==> src/rtl/seg_pkg.sv <==
// Shared constants, engine state type and segment helpers for the 7-segment display controller.
package seg_pkg;

  localparam logic [6:0] SEG_BLANK = 7'h7F;
  localparam logic [6:0] SEG_DASH  = 7'h3F;

  typedef enum logic [1:0] {
    StIdle,
    StRun,
    StDone
  } bcd_state_e;

  // Active-low segment pattern, bit order g..a
  function automatic logic [6:0] hex2seg(input logic [3:0] nib);
    logic [6:0] seg;
    case (nib)
      4'h0:    seg = 7'h40;
      4'h1:    seg = 7'h79;
      4'h2:    seg = 7'h24;
      4'h3:    seg = 7'h30;
      4'h4:    seg = 7'h19;
      4'h5:    seg = 7'h12;
      4'h6:    seg = 7'h02;
      4'h7:    seg = 7'h78;
      4'h8:    seg = 7'h00;
      4'h9:    seg = 7'h10;
      4'hA:    seg = 7'h08;
      4'hB:    seg = 7'h03;
      4'hC:    seg = 7'h46;
      4'hD:    seg = 7'h21;
      4'hE:    seg = 7'h06;
      4'hF:    seg = 7'h0E;
      default: seg = SEG_BLANK;
    endcase
    return seg;
  endfunction

  function automatic int unsigned bcd_digits(input int unsigned w);
    return (3 * w + 9) / 10 + 1;
  endfunction

endpackage

==> src/rtl/seg_disp_ctrl_if.sv <==
// Load/status bus between a datapath producer and the display controller.
interface seg_disp_ctrl_if #(
  parameter int unsigned DATA_W = 32
);
  logic [DATA_W-1:0] iDATA;
  logic              iLOAD;
  logic              iMODE;
  logic              oBUSY;
  logic              oOVF;

  modport master (output iDATA, output iLOAD, output iMODE, input oBUSY, input oOVF);
  modport slave  (input iDATA, input iLOAD, input iMODE, output oBUSY, output oOVF);
endinterface

==> src/rtl/seg_bin2bcd.sv <==
// Sequential double-dabble converter: one add-3/shift iteration per cycle, then one done cycle.
module seg_bin2bcd
  import seg_pkg::*;
#(
  parameter int unsigned DATA_W  = 32,
  parameter int unsigned BCD_DIG = bcd_digits(DATA_W)
) (
  input  logic                 i_clk,
  input  logic                 i_rst_n,
  input  logic                 i_start,
  input  logic [DATA_W-1:0]    i_din,
  output logic                 o_busy,
  output logic                 o_done,
  output logic [4*BCD_DIG-1:0] o_bcd
);

  localparam int unsigned CNT_W = (DATA_W > 1) ? $clog2(DATA_W) : 1;

  bcd_state_e           r_state, w_state_nxt;
  logic [DATA_W-1:0]    r_bin, w_bin_nxt;
  logic [4*BCD_DIG-1:0] r_bcd, w_bcd_nxt, w_adj;
  logic [CNT_W-1:0]     r_cnt, w_cnt_nxt;

  always_ff @(posedge i_clk) begin
    if (!i_rst_n) begin
      r_state <= StIdle;
      r_bin   <= '0;
      r_bcd   <= '0;
      r_cnt   <= '0;
    end else begin
      r_state <= w_state_nxt;
      r_bin   <= w_bin_nxt;
      r_bcd   <= w_bcd_nxt;
      r_cnt   <= w_cnt_nxt;
    end
  end

  always_comb begin
    w_state_nxt = r_state;
    w_bin_nxt   = r_bin;
    w_bcd_nxt   = r_bcd;
    w_cnt_nxt   = r_cnt;
    w_adj       = r_bcd;
    for (int d = 0; d < int'(BCD_DIG); d++) begin
      if (r_bcd[4*d+:4] >= 4'd5) w_adj[4*d+:4] = r_bcd[4*d+:4] + 4'd3;
    end
    case (r_state)
      StIdle: begin
        if (i_start) begin
          w_bin_nxt   = i_din;
          w_bcd_nxt   = '0;
          w_cnt_nxt   = '0;
          w_state_nxt = StRun;
        end
      end
      StRun: begin
        w_bcd_nxt = {w_adj[4*BCD_DIG-2:0], r_bin[DATA_W-1]};
        w_bin_nxt = {r_bin[DATA_W-2:0], 1'b0};
        w_cnt_nxt = r_cnt + 1'b1;
        if (r_cnt == CNT_W'(DATA_W - 1)) w_state_nxt = StDone;
      end
      StDone:  w_state_nxt = StIdle;
      default: w_state_nxt = StIdle;
    endcase
  end

  assign o_busy = (r_state != StIdle);
  assign o_done = (r_state == StDone);
  assign o_bcd  = r_bcd;

endmodule

==> src/rtl/seg_disp_ctrl.sv <==
// N-digit 7-segment controller: hex or decimal display with LZ blanking, blink and overflow dashes.
module seg_disp_ctrl
  import seg_pkg::*;
#(
  parameter int unsigned NUM_DIG   = 8,
  parameter int unsigned DATA_W    = 32,
  parameter int unsigned BLINK_DIV = 12500000
) (
  input  logic                   iCLK,
  input  logic                   iRST_N,
  seg_disp_ctrl_if.slave         bus,
  input  logic                   iBLANK_LZ,
  input  logic [NUM_DIG-1:0]     iBLINK_MASK,
  output logic [7*NUM_DIG-1:0]   oHEX
);

  localparam int unsigned BCD_DIG = bcd_digits(DATA_W);
  localparam int unsigned DIG_W   = 4 * NUM_DIG;
  localparam int unsigned BCD_W   = 4 * BCD_DIG;
  localparam int unsigned HEX_EXT = (DATA_W > DIG_W) ? DATA_W : DIG_W;
  localparam int unsigned BCD_EXT = (BCD_W > DIG_W) ? BCD_W : DIG_W;
  localparam int unsigned PRE_W   = $clog2(BLINK_DIV);

  logic [DIG_W-1:0]     r_dig;
  logic                 r_ovf;
  logic                 r_valid;
  logic [PRE_W-1:0]     r_presc;
  logic                 r_phase;
  logic [7*NUM_DIG-1:0] r_hex;

  logic                 w_busy, w_done, w_accept, w_start;
  logic [BCD_W-1:0]     w_bcd;
  logic [HEX_EXT-1:0]   w_hex_ext;
  logic [BCD_EXT-1:0]   w_bcd_ext;
  logic                 w_hex_ovf, w_bcd_ovf;
  logic [7*NUM_DIG-1:0] w_hex_nxt;
  logic                 w_zero_above;
  logic [6:0]           w_seg;

  assign w_accept  = bus.iLOAD && !w_busy;
  assign w_start   = w_accept && bus.iMODE;
  assign w_hex_ext = HEX_EXT'(bus.iDATA);
  assign w_bcd_ext = BCD_EXT'(w_bcd);
  // Bits above the displayable digits must all be zero or the value is unrepresentable
  assign w_hex_ovf = |(w_hex_ext >> DIG_W);
  assign w_bcd_ovf = |(w_bcd_ext >> DIG_W);

  seg_bin2bcd #(
    .DATA_W  (DATA_W),
    .BCD_DIG (BCD_DIG)
  ) u_bin2bcd (
    .i_clk   (iCLK),
    .i_rst_n (iRST_N),
    .i_start (w_start),
    .i_din   (bus.iDATA),
    .o_busy  (w_busy),
    .o_done  (w_done),
    .o_bcd   (w_bcd)
  );

  always_ff @(posedge iCLK) begin
    if (!iRST_N) begin
      r_dig   <= '0;
      r_ovf   <= 1'b0;
      r_valid <= 1'b0;
      r_presc <= '0;
      r_phase <= 1'b0;
      r_hex   <= '1;
    end else begin
      if (w_accept && !bus.iMODE) begin
        r_dig   <= w_hex_ext[DIG_W-1:0];
        r_ovf   <= w_hex_ovf;
        r_valid <= 1'b1;
      end else if (w_done) begin
        r_dig   <= w_bcd_ext[DIG_W-1:0];
        r_ovf   <= w_bcd_ovf;
        r_valid <= 1'b1;
      end
      if (r_presc == PRE_W'(BLINK_DIV - 1)) begin
        r_presc <= '0;
        r_phase <= ~r_phase;
      end else begin
        r_presc <= r_presc + 1'b1;
      end
      r_hex <= w_hex_nxt;
    end
  end

  // Walk from the top digit down so w_zero_above tracks "this digit and all above are zero"
  always_comb begin
    w_hex_nxt    = '1;
    w_zero_above = 1'b1;
    w_seg        = SEG_BLANK;
    for (int i = int'(NUM_DIG) - 1; i >= 0; i--) begin
      w_zero_above = w_zero_above && (r_dig[4*i+:4] == 4'd0);
      if (!r_valid) begin
        w_seg = SEG_BLANK;
      end else if (r_ovf) begin
        w_seg = SEG_DASH;
      end else if (iBLANK_LZ && (i != 0) && w_zero_above) begin
        w_seg = SEG_BLANK;
      end else begin
        w_seg = hex2seg(r_dig[4*i+:4]);
      end
      if (r_phase && iBLINK_MASK[i]) w_seg = SEG_BLANK;
      w_hex_nxt[7*i+:7] = w_seg;
    end
  end

  assign oHEX      = r_hex;
  assign bus.oBUSY = w_busy;
  assign bus.oOVF  = r_ovf;

endmodule

==> src/flat_wrapper.sv <==
// flat-port wrapper written by rule: the top's interface ports become plain ports
module seg_disp_ctrl_flat import seg_pkg::*;
#(
  parameter int unsigned NUM_DIG   = 8,
  parameter int unsigned DATA_W    = 32,
  parameter int unsigned BLINK_DIV = 12500000
)
  (iCLK, iRST_N, iBLANK_LZ, iBLINK_MASK, oHEX, bus_iDATA, bus_iLOAD, bus_iMODE, bus_oBUSY, bus_oOVF);
  seg_disp_ctrl_if #(.DATA_W(DATA_W)) bus_i ();
  input  logic iCLK;
  input  logic iRST_N;
  input  logic iBLANK_LZ;
  input  logic [NUM_DIG-1:0] iBLINK_MASK;
  output logic [7*NUM_DIG-1:0] oHEX;
  input wire logic [$bits(bus_i.iDATA)-1:0] bus_iDATA;
  input wire logic [$bits(bus_i.iLOAD)-1:0] bus_iLOAD;
  input wire logic [$bits(bus_i.iMODE)-1:0] bus_iMODE;
  output wire logic [$bits(bus_i.oBUSY)-1:0] bus_oBUSY;
  output wire logic [$bits(bus_i.oOVF)-1:0] bus_oOVF;
  assign bus_i.iDATA = bus_iDATA;
  assign bus_i.iLOAD = bus_iLOAD;
  assign bus_i.iMODE = bus_iMODE;
  assign bus_oBUSY = bus_i.oBUSY;
  assign bus_oOVF = bus_i.oOVF;
  seg_disp_ctrl #(.NUM_DIG(NUM_DIG), .DATA_W(DATA_W), .BLINK_DIV(BLINK_DIV)) u_core (.iCLK(iCLK), .iRST_N(iRST_N), .bus(bus_i), .iBLANK_LZ(iBLANK_LZ), .iBLINK_MASK(iBLINK_MASK), .oHEX(oHEX));
endmodule
==> config.mk <==
export PLATFORM = ihp-sg13g2
export DESIGN_NAME = seg_disp_ctrl_flat
export DESIGN_NICKNAME = d
export VERILOG_FILES = /design/src/rtl/seg_pkg.sv /design/src/rtl/seg_disp_ctrl_if.sv /design/src/rtl/seg_bin2bcd.sv /design/src/rtl/seg_disp_ctrl.sv /design/src/flat_wrapper.sv
export SDC_FILE = /design/constraint.sdc
export NUM_CORES = 1
export LEC_CHECK = 0
export BUFFER_PORTS_ARGS = -buffer_cell sg13g2_buf_2
export CAP_MARGIN = 10
export CORE_MARGIN = 20
export CORE_UTILIZATION = 40
export CTS_CLUSTER_SIZE = 4
export DETAILED_ROUTE_END_ITERATION = 12
export GPL_ROUTABILITY_DRIVEN = 0
export PLACE_DENSITY = 0.55
export SYNTH_ARGS = -nofsm -noshare
export SYNTH_HDL_FRONTEND = slang
export SYNTH_HIERARCHICAL = 1
export SYNTH_SLANG_ARGS = --single-unit
==> constraint.sdc <==
create_clock -name iCLK -period 2.6 [get_ports iCLK]
set_input_delay 0.26 -clock iCLK [delete_from_list [all_inputs] [get_ports iCLK]]
set_output_delay 0.26 -clock iCLK [all_outputs]
set_load 0.01 [all_outputs]
* After elaboration in Yosys (flattened, before gate mapping) *
Memories as Yosys holds them, arrays and structs flattened. A register that Yosys moved wholly into a read port is not among the register bits.
Index checks and enable logic that the tools add are counted.

storage, ports and cells
  flip-flop bits (word level) = 198
  memory bits (read-only) = 896
  input port bits = 45
  word-level logic and storage cells = 179
  memories = 8

memory list
  memory            depth  width  read ports  clocked after Yosys merged registers in  wr ports  RTL line       source
  (name not given)  16     7      1           1                                        0         seg_pkg.sv:16  case (nib)
  (name not given)  16     7      1           1                                        0         seg_pkg.sv:16
  (name not given)  16     7      1           1                                        0         seg_pkg.sv:16
  (name not given)  16     7      1           1                                        0         seg_pkg.sv:16
  (name not given)  16     7      1           1                                        0         seg_pkg.sv:16
  (name not given)  16     7      1           1                                        0         seg_pkg.sv:16
  +2 memories       --     --     --          --                                       --        --

operators by class
  $add $sub $neg = 13
  order comparisons = 11
  equality and inequality tests = 6
  multiplexer cells = 55
  bitwise operators = 3
  reduce and logical (&&, ||, !) cells = 58

operators with widths
  cell                                                                                 number
  7-bit 2-to-1 mux                                                                     15
  4-bit 2-to-1 mux                                                                     26
  32-bit 2-to-1 mux                                                                    3
  44-bit case mux with 2 select lines                                                  1
  32-bit case mux with 2 select lines                                                  1
  4-bit by 3-bit greater-or-equal comparator with 1-bit output, second input constant  11
  44-bit 2-to-1 mux                                                                    1
  4-bit by 2-bit adder with 4-bit output, second input constant                        10
  5-bit OR reduction                                                                   7
  4-bit logical NOT                                                                    7
  24-bit by 1-bit adder with 24-bit output, second input constant                      1
  24-bit equality test, second input constant                                          1
  1-bit logical AND                                                                    24
  3-bit OR reduction                                                                   8
  12-bit OR reduction                                                                  1
  5-bit case mux with 2 select lines                                                   1
  2-bit nonzero test                                                                   3
  5-bit by 1-bit adder with 5-bit output, second input constant                        1
  5-bit equality test, second input constant                                           1
  5-bit 2-to-1 mux                                                                     1
  2-bit 2-to-1 mux                                                                     2
  2-bit != test, second input constant                                                 2
  2-bit case mux with 2 select lines                                                   1
  2-bit AND reduction                                                                  2
  10 further kinds                                                                     15

* Longest topological paths before layout *
Gate-level depths: netlist (run 1).

  depth after elaboration = 10
  depth in mapped cells = 13
  depth with buffers taken out = 7

* Cells and area by module *
Netlist (run 1), hierarchy kept.

modules (own cells, without submodules)
  module         times used  cells each  area an instance (um2)
  seg_disp_ctrl  1           1042        17212.5
  seg_bin2bcd    1           454         7932.9

* Worst setup path after synthesis (run 1) *
OpenSTA, ideal clock, no wires.

  kind = register to register
  start point = reg u_core.u_bin2bcd.r_state[0]
  end point = reg u_core.u_bin2bcd.r_cnt[3]
  setup time = 0.119 ns
  data arrival time = 1.387 ns
  slack = 1.094 ns
  stages on the path, launching flop included = 13
  path buffers = 5
  period minus slack after synthesis = 1.506 ns
  cells stage by stage = dfrbpq_1 > buf_16 > or2_2 > nand2b_2 > buf_8 > buf_16 > buf_4 > nor2_1 > or2_2 > a21oi_2 > buf_8 > a21o_1 > a21o_1

between the ends
  cells in the longest elaborated chain, start to end = 6

ends and longest elaborated chain
  element                               RTL line             source
  start, declared                       seg_bin2bcd.sv:19    bcd_state_e r_state, w_state_nxt;
  start signal, assigned                seg_bin2bcd.sv:26    r_state <= StIdle;
  start signal, assigned                seg_bin2bcd.sv:31    r_state <= w_state_nxt;
  2-bit nonzero test                    seg_bin2bcd.sv:67    assign o_busy = (r_state != StIdle);
  net bus_oBUSY                         flat_wrapper.sv:18   output wire logic [$bits(bus_i.oBUSY)-1:0] bus_oBUSY;
  1-bit logical NOT                     seg_disp_ctrl.sv:40  assign w_accept = bus.iLOAD && !w_busy;
  1-bit logical AND                     seg_disp_ctrl.sv:40
  1-bit logical AND                     seg_disp_ctrl.sv:41  assign w_start = w_accept && bus.iMODE;
  net u_core.w_start                    seg_disp_ctrl.sv:31  logic w_busy, w_done, w_accept, w_start;
  2-bit != test (no source line)        --
  2-bit AND reduction (no source line)  --
  end signal, assigned                  seg_bin2bcd.sv:34    r_cnt <= w_cnt_nxt;
  end, declared                         seg_bin2bcd.sv:22    logic [CNT_W-1:0] r_cnt, w_cnt_nxt;

The timed path passes the listed nets, and every way through them passes these cells.
A chain may end at the register's enable or synchronous reset.

==> flow_summary.yaml, run 1 <==
timing:
  fin_tns_setup_ns: 0
  max_slew_margin_pct: 73.68
  setup_viol: 0
  holdWs_ns: 0.08651
  period_needed_ns: 2.055
  rsz0062_at_grt: "no"
  hold_violations: 0
  drv_slew: 0
  drv_fanout: 1
  tightest_slew_ns: 0.6599
  clock.fmax_ghz: 0.4867
  skew_ns: 0.008180
  timing.final.crit_share_pct: 79.03
logic_synthesis:
  synth_top_area_share_pct: 49.48
  synth.distinct_cells: 43
  syn_area_mm2: 0.02515
  ys.flop_type: "dfrbpq_1"
  yosysTopAreaCell: "dfrbpq_1"
  syn_inst: 1496
  syn_area_per_cell_um2: 16.81
  ys_seq_area_share_pct: 49.48
  ys_ff_latch: 254
  synthTopCellsByArea: "dfrbpq_1 (49%), a22oi_1 (4.7%), o21ai_1 (4.3%)"
  synth.yosys.warnings: 5
critical_path:
  crit_buf_inv: 3
  crit_type: "reg -> reg"
  start_kind: "register"
  end_kind: "register"
  slowest_stage: "nor2_1"
  crit_top_cell: "buf_1"
  crit_required_ns: 2.86
  crit_fanout: 8
  cp.arrival_ns: 2.31
  critical-path-top-delay-family: "simple AND/OR/NAND/NOR gates"
  critical_path.max_stage_delay_ns: 0.37
  crit_path_cell_trace: "buf_1 -> nor2_1 -> buf_1 -> buf_1 -> nand2b_1 -> a22oi_1 -> nor4_1 -> o21ai_1 -> a21oi_1"
routing:
  totalWireLength_um: 49830
  drc_errors: 0
  drt_iter0_drc: 583
  routedWlPerCell_um: 25.98
  via_per_inst: 6.074
  antenna_left: 0
  via_count: 11650
  firstDrtPassIters: 4
floorplanning:
  die_w_um: 290.7
  floorplan.die_area_mm2: 0.08453
  io_pins: 103
  start_util_pct: 40.85
  die_h_um: 290.7
  tap_cells: 0
  core.rowCount: 65
  core_area_mm2: 0.06156
power_and_ir_drop:
  peakVddDrop_mv: 12.73
  p_per_area_mw_per_mm2: 399.9
  power_leakage_nw: 2109
global_routing:
  grt_pass1_vias: 11600
  overflow: 0
  grt_antenna_before_repair: 0
  grt_usage_pct: 7.683
  grt_pass1_wl_um: 76950
  grt_max_degree: 17
min_path:
  hp-class: "in -> reg"
finish:
  drive_above_1_share_pct: 10.90
  nNetsFinal: 1964
  area_growth_pct: 22.37
  final_cell_mix: "dfrbpq_1 (254), tiehi (254), nor2_1 (122)"
  multi_input_area_mm2: 0.01081
  utilization_pct: 49.99
  instances_no_fill: 1918
  fill_cells: 3556
  insertedDiodeCount: 0
  regArea_mm2: 0.01244
place:
  placed_cells: 1836
  dp_hpwl_um: 38570
  portBuffers: 102
run_status:
  outcome: "finished, violations left"
  violations: "max-fanout violations"
clock_tree:
  path_clk_slew_ns: 0.02
  cts_buffers: 81
  clock_path_buffers: 3
  cts.sinks: 254
  ctsHoldBuffers: 0
  clk_latency_ns: 0.40
  cts_root_buf: "buf_8"
  htree_levels: 4
  cts_resized: 0
  postCtsSetupRepairBufs: 0
  cts_tree: "done"
flow_run:
  drv_cap: 0
## per-stage QoR
step	total power [mW]	worst slack (ns)	instance area (um2)
floorplan	6.071	1.094	26980
global placement	6.243	0.5839	27120
detailed placement	6.244	0.5318	27120
CTS	12.40	0.5306	30780
global route	12.67	0.3277	30780
finish	12.31	0.5453	30780
## layout make-up
cell class	count	area share (%)
Timing Repair Buffer	219	5.784
Clock inverter	1	0.02358
Multi-Input combinational cell	1066	35.12
Tie cell	254	5.990
Sequential cell	254	40.43
Inverter	43	0.7841
Clock buffer	81	11.87
## kinds of logic (layout without fill, tap and decap cells)
group	after synthesis	count (layout)	synth area share, %
AND/OR/NAND/NOR	585	585	21.17
buffers and inverters	174	344	7.490
AO/OA/AOI/OAI	389	389	15.63
XOR/XNOR	34	34	1.963
flip-flops	254	254	49.48
multiplexers	58	58	4.200
other	2	254	0.05773
## per-layer routing
layer | up-vias | wire length, um | GRT usage, %
Metal1 | 6125 | - | -
Metal2 | 5258 | 24990 | 17.84
Metal3 | 260 | 23760 | 13.32
Metal4 | 7 | 1035 | 0
Metal5 | - | 44 | 0
## power by group
group          switching (mW)  internal [mW]
clock network            1.61           4.48
logic                   0.482          0.275
registers              0.0450           5.42
total                    2.13           10.2
## tightest hold or removal path, stage by stage
cell	delay (ns)
buf_2	0.08
nand2_1	0.04
a21oi_1	0.05
## Yosys cell counts, types with 13 or more instances
library cell and n:
mux2_1 56, a22oi_1 108, buf_1 58, nor2b_1 13
nor3_1 39, or3_1 21, inv_1 41, dfrbpq_1 254
nor4_1 44, xnor2_1 14, and4_1 17, buf_2 29
nand2_1 120, nor2_1 122, a221oi_1 17, o21ai_1 120
nand4_1 26, xor2_1 20, a21o_1 25, nand2b_1 27
buf_4 16, or2_1 49, nand3_1 63, a21oi_1 114
buf_8 25
## final timing paths
| check | from | end | slack (ns) | depth (start not counted) |
|---|---|---|---|---|
| worst max-delay path | u_core/u_bin2bcd/r_state[0]$_SDFFE_PN0P_ | register | 0.55 | 9 |
| worst min-delay path | bus_iDATA[1] | u_core/u_bin2bcd/r_bin[1]$_SDFFE_PN0P_ | 0.09 | 3 |
| worst max register to register | u_core/u_bin2bcd/r_state[0]$_SDFFE_PN0P_ | register | 0.55 | 9 |
| worst min register to register | register | u_core/oHEX[4]$_SDFF_PP1_ | 0.26 | 1 |
(Power assumes the default switching activity.)
==> run 2: changes to the inputs <==
- ABC_AREA: default -> 1
- PLACE_DENSITY: 0.55 -> 0.56
- clock period: 2.6 -> 1.9 ns (I/O delays scaled with it)
==> run 2 against run 1 <==
  * Clock skew decreased by 0.0010 ns
  * Synthesized area is 11% lower
  * Sequential power increased by 36%
  * The flow still finishes with violations (max-fanout violations)
  * Critical path depth up 4
  * First-iteration DRC count down 31%
  * Combinational power fell by 7.8%
  * Critical path type unchanged
  * Fmax increased by 20%
  * Register-to-register slack got worse by 0.36 ns
  * Sequential cell count did not move
  * Utilization is 3.1 points higher
  * Wire length down 15%
==> flow_summary.yaml, run 2 <==
critical_path:
  crit_type: "reg -> reg"
  reg2regPathDepth: 13
  r2r-start: "u_core/u_bin2bcd/r_state[1]$_SDFFE_PN0P_"
  critical_path.max_stage_delay_ns: 0.26
  startpoint: "u_core/u_bin2bcd/r_state[1]$_SDFFE_PN0P_"
  reg2reg_slack_ns: 0.18
  start_kind: "register"
  crit_fanout: 8
  slowest_stage: "o21ai_1"
  crit_top_cell: "nand2_1"
  path_depth: 13
  crit_path_cell_trace: "inv_1 -> nand2_1 -> inv_2 -> nand2_1 -> nor2_2 -> nor2_2 -> buf_2 -> buf_2 -> o21ai_1 -> nand2_2 -> a21oi_1 -> nand3_1 -> nand2_1"
  crit_required_ns: 2.17
  critical-path-top-delay-family: "simple AND/OR/NAND/NOR gates"
  crit_buf_inv: 4
  cp.arrival_ns: 1.98
  end_kind: "register"
logic_synthesis:
  yosys-top-cells-count: "nand2_1 (357), dfrbpq_1 (254), inv_1 (167), a21oi_1 (115), nor2_1 (113)"
  ys.flop_type: "dfrbpq_1"
  yosysTopAreaCell: "dfrbpq_1"
  synthTopCellsByArea: "dfrbpq_1 (56%), nand2_1 (12%), a21oi_1 (4.7%)"
  ys_ff_latch: 254
  synth.distinct_cells: 30
  synth.most_common_cell: "nand2_1"
  syn_inst: 1458
  synth_top_area_share_pct: 55.78
  synth.yosys.warnings: 5
  syn_area_per_cell_um2: 15.30
  ys_seq_area_share_pct: 55.78
  syn_area_mm2: 0.02231
timing:
  clock.fmax_ghz: 0.5828
  rsz0062_at_grt: "no"
  max_slew_margin_pct: 85.77
  skew_ns: 0.007169
  drv_slew: 0
  hold_violations: 0
  period_needed_ns: 1.716
  setup_viol: 0
  timing.final.crit_share_pct: 90.31
  tightest_slew_ns: 0.3568
  drv_fanout: 1
  fin_tns_setup_ns: 0
floorplanning:
  floorplan.die_area_mm2: 0.07626
  tap_cells: 0
  core_area_mm2: 0.05434
  die_w_um: 276.2
  start_util_pct: 41.05
  core.rowCount: 61
  die_h_um: 276.2
  io_pins: 103
power_and_ir_drop:
  p_sw_share_pct: 16.52
  pwr-share-clk_pct: 50.7
  power.internal_mw: 13.76
  switchingPower_mw: 2.723
  p_per_area_mw_per_mm2: 571.2
  pwr-share-seq_pct: 45.1
  p_comb_share_pct: 4.2
  power_leakage_nw: 1767
  peakVddDrop_mv: 11.19
finish:
  insertedDiodeCount: 0
  utilization_pct: 53.10
  design_area_mm2: 0.02886
  layout_commonest_cell: "nand2_1"
  final_cell_mix: "nand2_1 (353), dfrbpq_1 (254), tiehi (254)"
  nNetsFinal: 1969
  area_growth_pct: 29.36
  drive_above_1_share_pct: 12.38
routing:
  via_per_inst: 5.266
  via_count: 10130
  antenna_left: 0
  totalWireLength_um: 42580
  firstDrtPassIters: 5
  drc_errors: 0
  drt_iter0_drc: 403
  routedWlPerCell_um: 22.14
clock_tree:
  cts_tree: "done"
  clk_latency_ns: 0.39
  clock_path_buffers: 3
  cts_root_buf: "buf_8"
  cts_buffers: 81
  path_clk_slew_ns: 0.02
  cts.sinks: 254
  htree_levels: 4
global_routing:
  grt_max_degree: 17
  grt_pass1_vias: 10290
  grt_usage_pct: 7.366
  overflow: 0
  grt_pass1_wl_um: 66670
  grt_antenna_before_repair: 0
place:
  dp_hpwl_um: 32970
  dpl_cell_area_mm2: 0.02504
  portBuffers: 102
min_path:
  hp-class: "in -> reg"
flow_run:
  drv_cap: 0
run_status:
  violations: "max-fanout violations"
  outcome: "finished, violations left"
[run 2: cell types whose count changed after synthesis, moves of 21 or more]
cell      delta
a21o_1      -25
a22oi_1     -97
buf_1       -47
inv_1      +126
mux2_1      -56
nand2_1    +237
nand2b_1    +43
nor4_1      -33
or2_1       -49
or3_1       -21
[run 2: how the worst min path moves through the flow]
stage                                                        end  slack [ns]  cells past startpoint      startpoint
after floorplan                        u_core/oHEX[0]$_SDFF_PP1_        0.25                      1        register
after global placement                u_core/oHEX[25]$_SDFF_PP1_        0.26                      1        register
after detailed placement              u_core/oHEX[14]$_SDFF_PP1_        0.26                      1        register
after CTS                             u_core/oHEX[48]$_SDFF_PP1_       0.002                      3  iBLINK_MASK[6]
after global routing                  u_core/oHEX[48]$_SDFF_PP1_       0.006                      3  iBLINK_MASK[6]
final                     u_core/u_bin2bcd/r_bin[0]$_SDFFE_PN0P_        0.04                      3    bus_iDATA[0]
[run 2: power by group through the flow]
stage | Combinational (mW) | Sequential [mW] | Clock [mW]
global placement | 0.685 | 7.48 | 0
CTS | 0.699 | 7.44 | 8.43
floorplan | 0.455 | 7.48 | 0
finish | 0.698 | 7.44 | 8.35
global route | 0.804 | 7.45 | 8.67
detailed placement | 0.687 | 7.48 | 0
[run 2: worst reg2reg max path, delay by kind of cell (launching register included)]
family                 cells  stage delay, ns
buffers and inverters      4            0.39
DFF                        1            0.19
and+or+nand+nor            7            0.63
AOI/OAI and AO/OA          2            0.39
[run 2: cells by family after synthesis]
| family | Yosys count | share of synthesized area [%] |
|---|---|---|
| xor gates and xnor gates | 13 | 0.8459 |
| DFF | 254 | 55.78 |
| buffers and inverters | 224 | 6.987 |
| and+or+nand+nor | 727 | 26.46 |
| other | 2 | 0.06507 |
| AOI/OAI and AO/OA | 238 | 9.864 |
[run 2: cell type report]
class / instances / area [um2]
clock buffer: 81 / 3652
clock inverter: 1 / 7.258
fill: 3067 / 25490
inverter: 174 / 963.4
multi-input combinational: 978 / 8324
sequential: 254 / 12440
tie: 254 / 1843
timing repair buffer: 181 / 1624
[run 2: stage by stage]
step / worst slack (ns) / power, mW / hold WS (ns) / instances
after floorplan: 0.4389 / 7.934 / 0.2526 / 1710
after global placement: 0.1399 / 8.167 / 0.2558 / 1834
after detailed placement: 0.1168 / 8.171 / 0.2556 / 1834
after CTS: 0.1007 / 16.57 / 0.002124 / 1922
after global routing: 0.01602 / 16.92 / 0.006159 / 1923
final: 0.1842 / 16.48 / 0.03576 / 1923
[run 2: metal layers]
layer   wire (um)  track usage [%]
Metal4        778                0
Metal3      19340            12.14
Metal5         35                0
Metal2      22430            17.90
[run 2: what timing repair did]
action,in CTS,in global routing
hold endpoints to repair,6,0
hold buffers,6,0
gates resized for setup,0,15
setup buffers,0,1
setup endpoints to repair,0,36
==> run 3: changes to the inputs <==
- SYNTH_HIERARCHICAL: 1 -> default
==> run 3 against run 2 <==
  * The flow still finishes with violations (max-fanout violations)
  * Worst setup slack worse by 0.0031 ns
  * Sequential share of layout area up 1.4 points
  * Global-route usage down 0.21 points
  * Combinational power up 3%
  * Synthesized area down 6.2%
  * Highest routed layer is now Metal4
  * Clock-buffer cell count unchanged
  * Die area down 5.3%
  * Register-to-register slack about the same
  * Cell count down 8.4%
  * Non-clock buffer count up 34
  * Total power about the same
  * Fmax down 0.18%
==> flow_summary.yaml, run 3 <==
finish:
  fill_cells: 2799
  insertedDiodeCount: 0
  nNetsFinal: 1807
  instances_no_fill: 1761
  final_cell_mix: "dfrbpq_1 (254), tiehi (254), o21ai_1 (153)"
  drive_above_1_share_pct: 12.04
  utilization_pct: 54.87
  area_growth_pct: 33.57
critical_path:
  r2r-start: "u_core.u_bin2bcd.r_state[0]$_SDFFE_PN0P_"
  crit_buf_inv: 4
  crit_fanout: 8
  reg2reg_slack_ns: 0.18
  end_kind: "register"
  reg2regPathDepth: 13
  crit_type: "reg -> reg"
  slowest_stage: "dfrbpq_1"
  start_kind: "register"
  critical-path-top-delay-family: "simple AND/OR/NAND/NOR gates"
  crit_required_ns: 2.17
  cp.arrival_ns: 1.99
  crit_path_cell_trace: "nor2_1 -> nand2_2 -> buf_2 -> buf_1 -> nor2b_1 -> a221oi_1 -> nor2_2 -> inv_1 -> nor2_1 -> inv_1 -> a21oi_1 -> o21ai_1 -> nand2_1"
  critical_path.max_stage_delay_ns: 0.20
min_path:
  hp-class: "in -> reg"
  worstHoldPathCells: 3
  hp-start: "iBLINK_MASK[5]"
  worstHoldEndpoint: "u_core.oHEX[41]$_SDFF_PP1_"
logic_synthesis:
  synthTopCellsByArea: "dfrbpq_1 (59%), o21ai_1 (6.6%), nor2_1 (5.3%)"
  ys_seq_area_share_pct: 59.45
  synth.yosys.warnings: 1
  syn_area_mm2: 0.02093
  yosys-top-cells-count: "dfrbpq_1 (254), nor2_1 (153), o21ai_1 (153), inv_1 (133), a21oi_1 (114)"
  syn_inst: 1258
  ys.flop_type: "dfrbpq_1"
  syn_area_per_cell_um2: 16.64
  synth.most_common_cell: "dfrbpq_1"
  yosysTopAreaCell: "dfrbpq_1"
  synth_top_area_share_pct: 59.45
  ys_ff_latch: 254
  synth.distinct_cells: 28
routing:
  via_per_inst: 5.380
  routedWlPerCell_um: 22.03
  drt_iter0_drc: 371
  via_count: 9474
  drc_errors: 0
  totalWireLength_um: 38790
  antenna_left: 0
  firstDrtPassIters: 5
global_routing:
  grt_pass1_wl_um: 61920
  grt_usage_pct: 7.152
  grt_max_degree: 17
  overflow: 0
  grt_pass1_vias: 9925
  grt_antenna_before_repair: 0
floorplanning:
  die_w_um: 268.8
  io_pins: 103
  start_util_pct: 41.08
  die_h_um: 268.8
  core_area_mm2: 0.05096
  tap_cells: 0
  floorplan.die_area_mm2: 0.07223
  core.rowCount: 59
power_and_ir_drop:
  p_per_area_mw_per_mm2: 590.2
  peakVddDrop_mv: 8.197
  power_leakage_nw: 1620
timing:
  period_needed_ns: 1.719
  max_slew_margin_pct: 78.99
  setup_viol: 0
  fin_tns_setup_ns: 0
  hold_violations: 0
  skew_ns: 0.02204
  drv_fanout: 1
  rsz0062_at_grt: "no"
  clock.fmax_ghz: 0.5817
  tightest_slew_ns: 0.5268
  drv_slew: 0
  timing.final.crit_share_pct: 90.47
place:
  portBuffers: 102
  dp_hpwl_um: 30030
  placed_cells: 1671
clock_tree:
  cts_root_buf: "buf_8"
  clk_latency_ns: 0.39
  clock_path_buffers: 3
  cts_buffers: 81
  path_clk_slew_ns: 0.02
  cts.sinks: 254
  htree_levels: 4
  cts_tree: "done"
flow_run:
  drv_cap: 0
run_status:
  violations: "max-fanout violations"
  outcome: "finished, violations left"
[run 3: layout make-up]
class                           instances  area [um2]  area share (%)
Timing Repair Buffer                  215        1853           6.626
Tie cell                              254        1843           6.594
Multi-Input combinational cell        823        7435           26.59
Clock inverter                          1       7.258         0.02596
Inverter                              133       723.9           2.589
Clock buffer                           81        3652           13.06
Sequential cell                       254       12440           44.51
[run 3: metal layers]
| metal | share of wire [%] | global-route usage (%) | wire length [um] | up-vias |
|---|---|---|---|---|
| Metal5 | 0 | 0 | 0 | - |
| Metal4 | 1.4 | 0 | 531 | 0 |
| Metal3 | 49 | 12.69 | 19000 | 120 |
| Metal2 | 50 | 16.24 | 19260 | 4145 |
| Metal1 | - | - | - | 5209 |
[run 3: cell families (layout without fill, tap and decap cells)]
| family | after synthesis | count (layout) | synth area share [%] |
|---|---|---|---|
| other | 1 | 254 | 0.03468 |
| AND/OR/NAND/NOR | 476 | 476 | 18.93 |
| buffers and inverters | 180 | 430 | 5.097 |
| XOR/XNOR | 2 | 2 | 0.1387 |
| flip-flops | 254 | 254 | 59.45 |
| AO/OA/AOI/OAI | 345 | 345 | 16.34 |
[run 3: how the worst max path moves through the flow]
stage,startpoint,cells after the start,to,slack [ns]
finish,u_core.u_bin2bcd.r_state[0]$_SDFFE_PN0P_,13,register,0.18
global placement,bus_iLOAD,14,register,0.08
CTS,u_core.u_bin2bcd.r_state[0]$_SDFFE_PN0P_,13,register,0.06
detailed placement,bus_iLOAD,14,register,0.02
global route,u_core.r_presc[0]$_SDFF_PP0_,12,u_core.r_presc[20]$_SDFF_PP0_,0.003
floorplan,u_core.r_presc[0]$_SDFF_PP0_,11,u_core.r_presc[20]$_SDFF_PP0_,0.25
[run 3: stage by stage]
stage	instance area, um2	hold WS, ns	power [mW]	setup WS [ns]
after floorplan	22770	0.2526	7.984	0.2498
after global placement	24150	0.2557	8.247	0.07972
after detailed placement	24160	0.2561	8.253	0.01825
after CTS	27830	0.001691	16.59	0.05609
after global routing	27960	0.0007067	16.96	0.002959
final	27960	0.04211	16.50	0.1810
[run 3: report_power, final]
| part | switching [mW] | internal [mW] |
|---|---|---|
| Sequential | 0.0613 | 7.44 |
| Combinational | 0.448 | 0.269 |
| Clock | 2.15 | 6.13 |
| Total | 2.66 | 13.8 |
[run 3: worst register-to-register path, stage delays in order (launching register included)]
cell and delay (ns):
dfrbpq_1 0.20, nor2_1 0.11, nand2_2 0.12, buf_2 0.14
buf_1 0.16, nor2b_1 0.16, a221oi_1 0.10, nor2_2 0.13
inv_1 0.08, nor2_1 0.09, inv_1 0.07, a21oi_1 0.13
o21ai_1 0.07, nand2_1 0.04
[run 3: repair_timing]
item	in CTS	in global routing
endpoints found under the setup margin	0	35
hold buffers	1	5
setup buffers	0	2
endpoints found under the hold margin	2	5
gates resized for setup	0	8
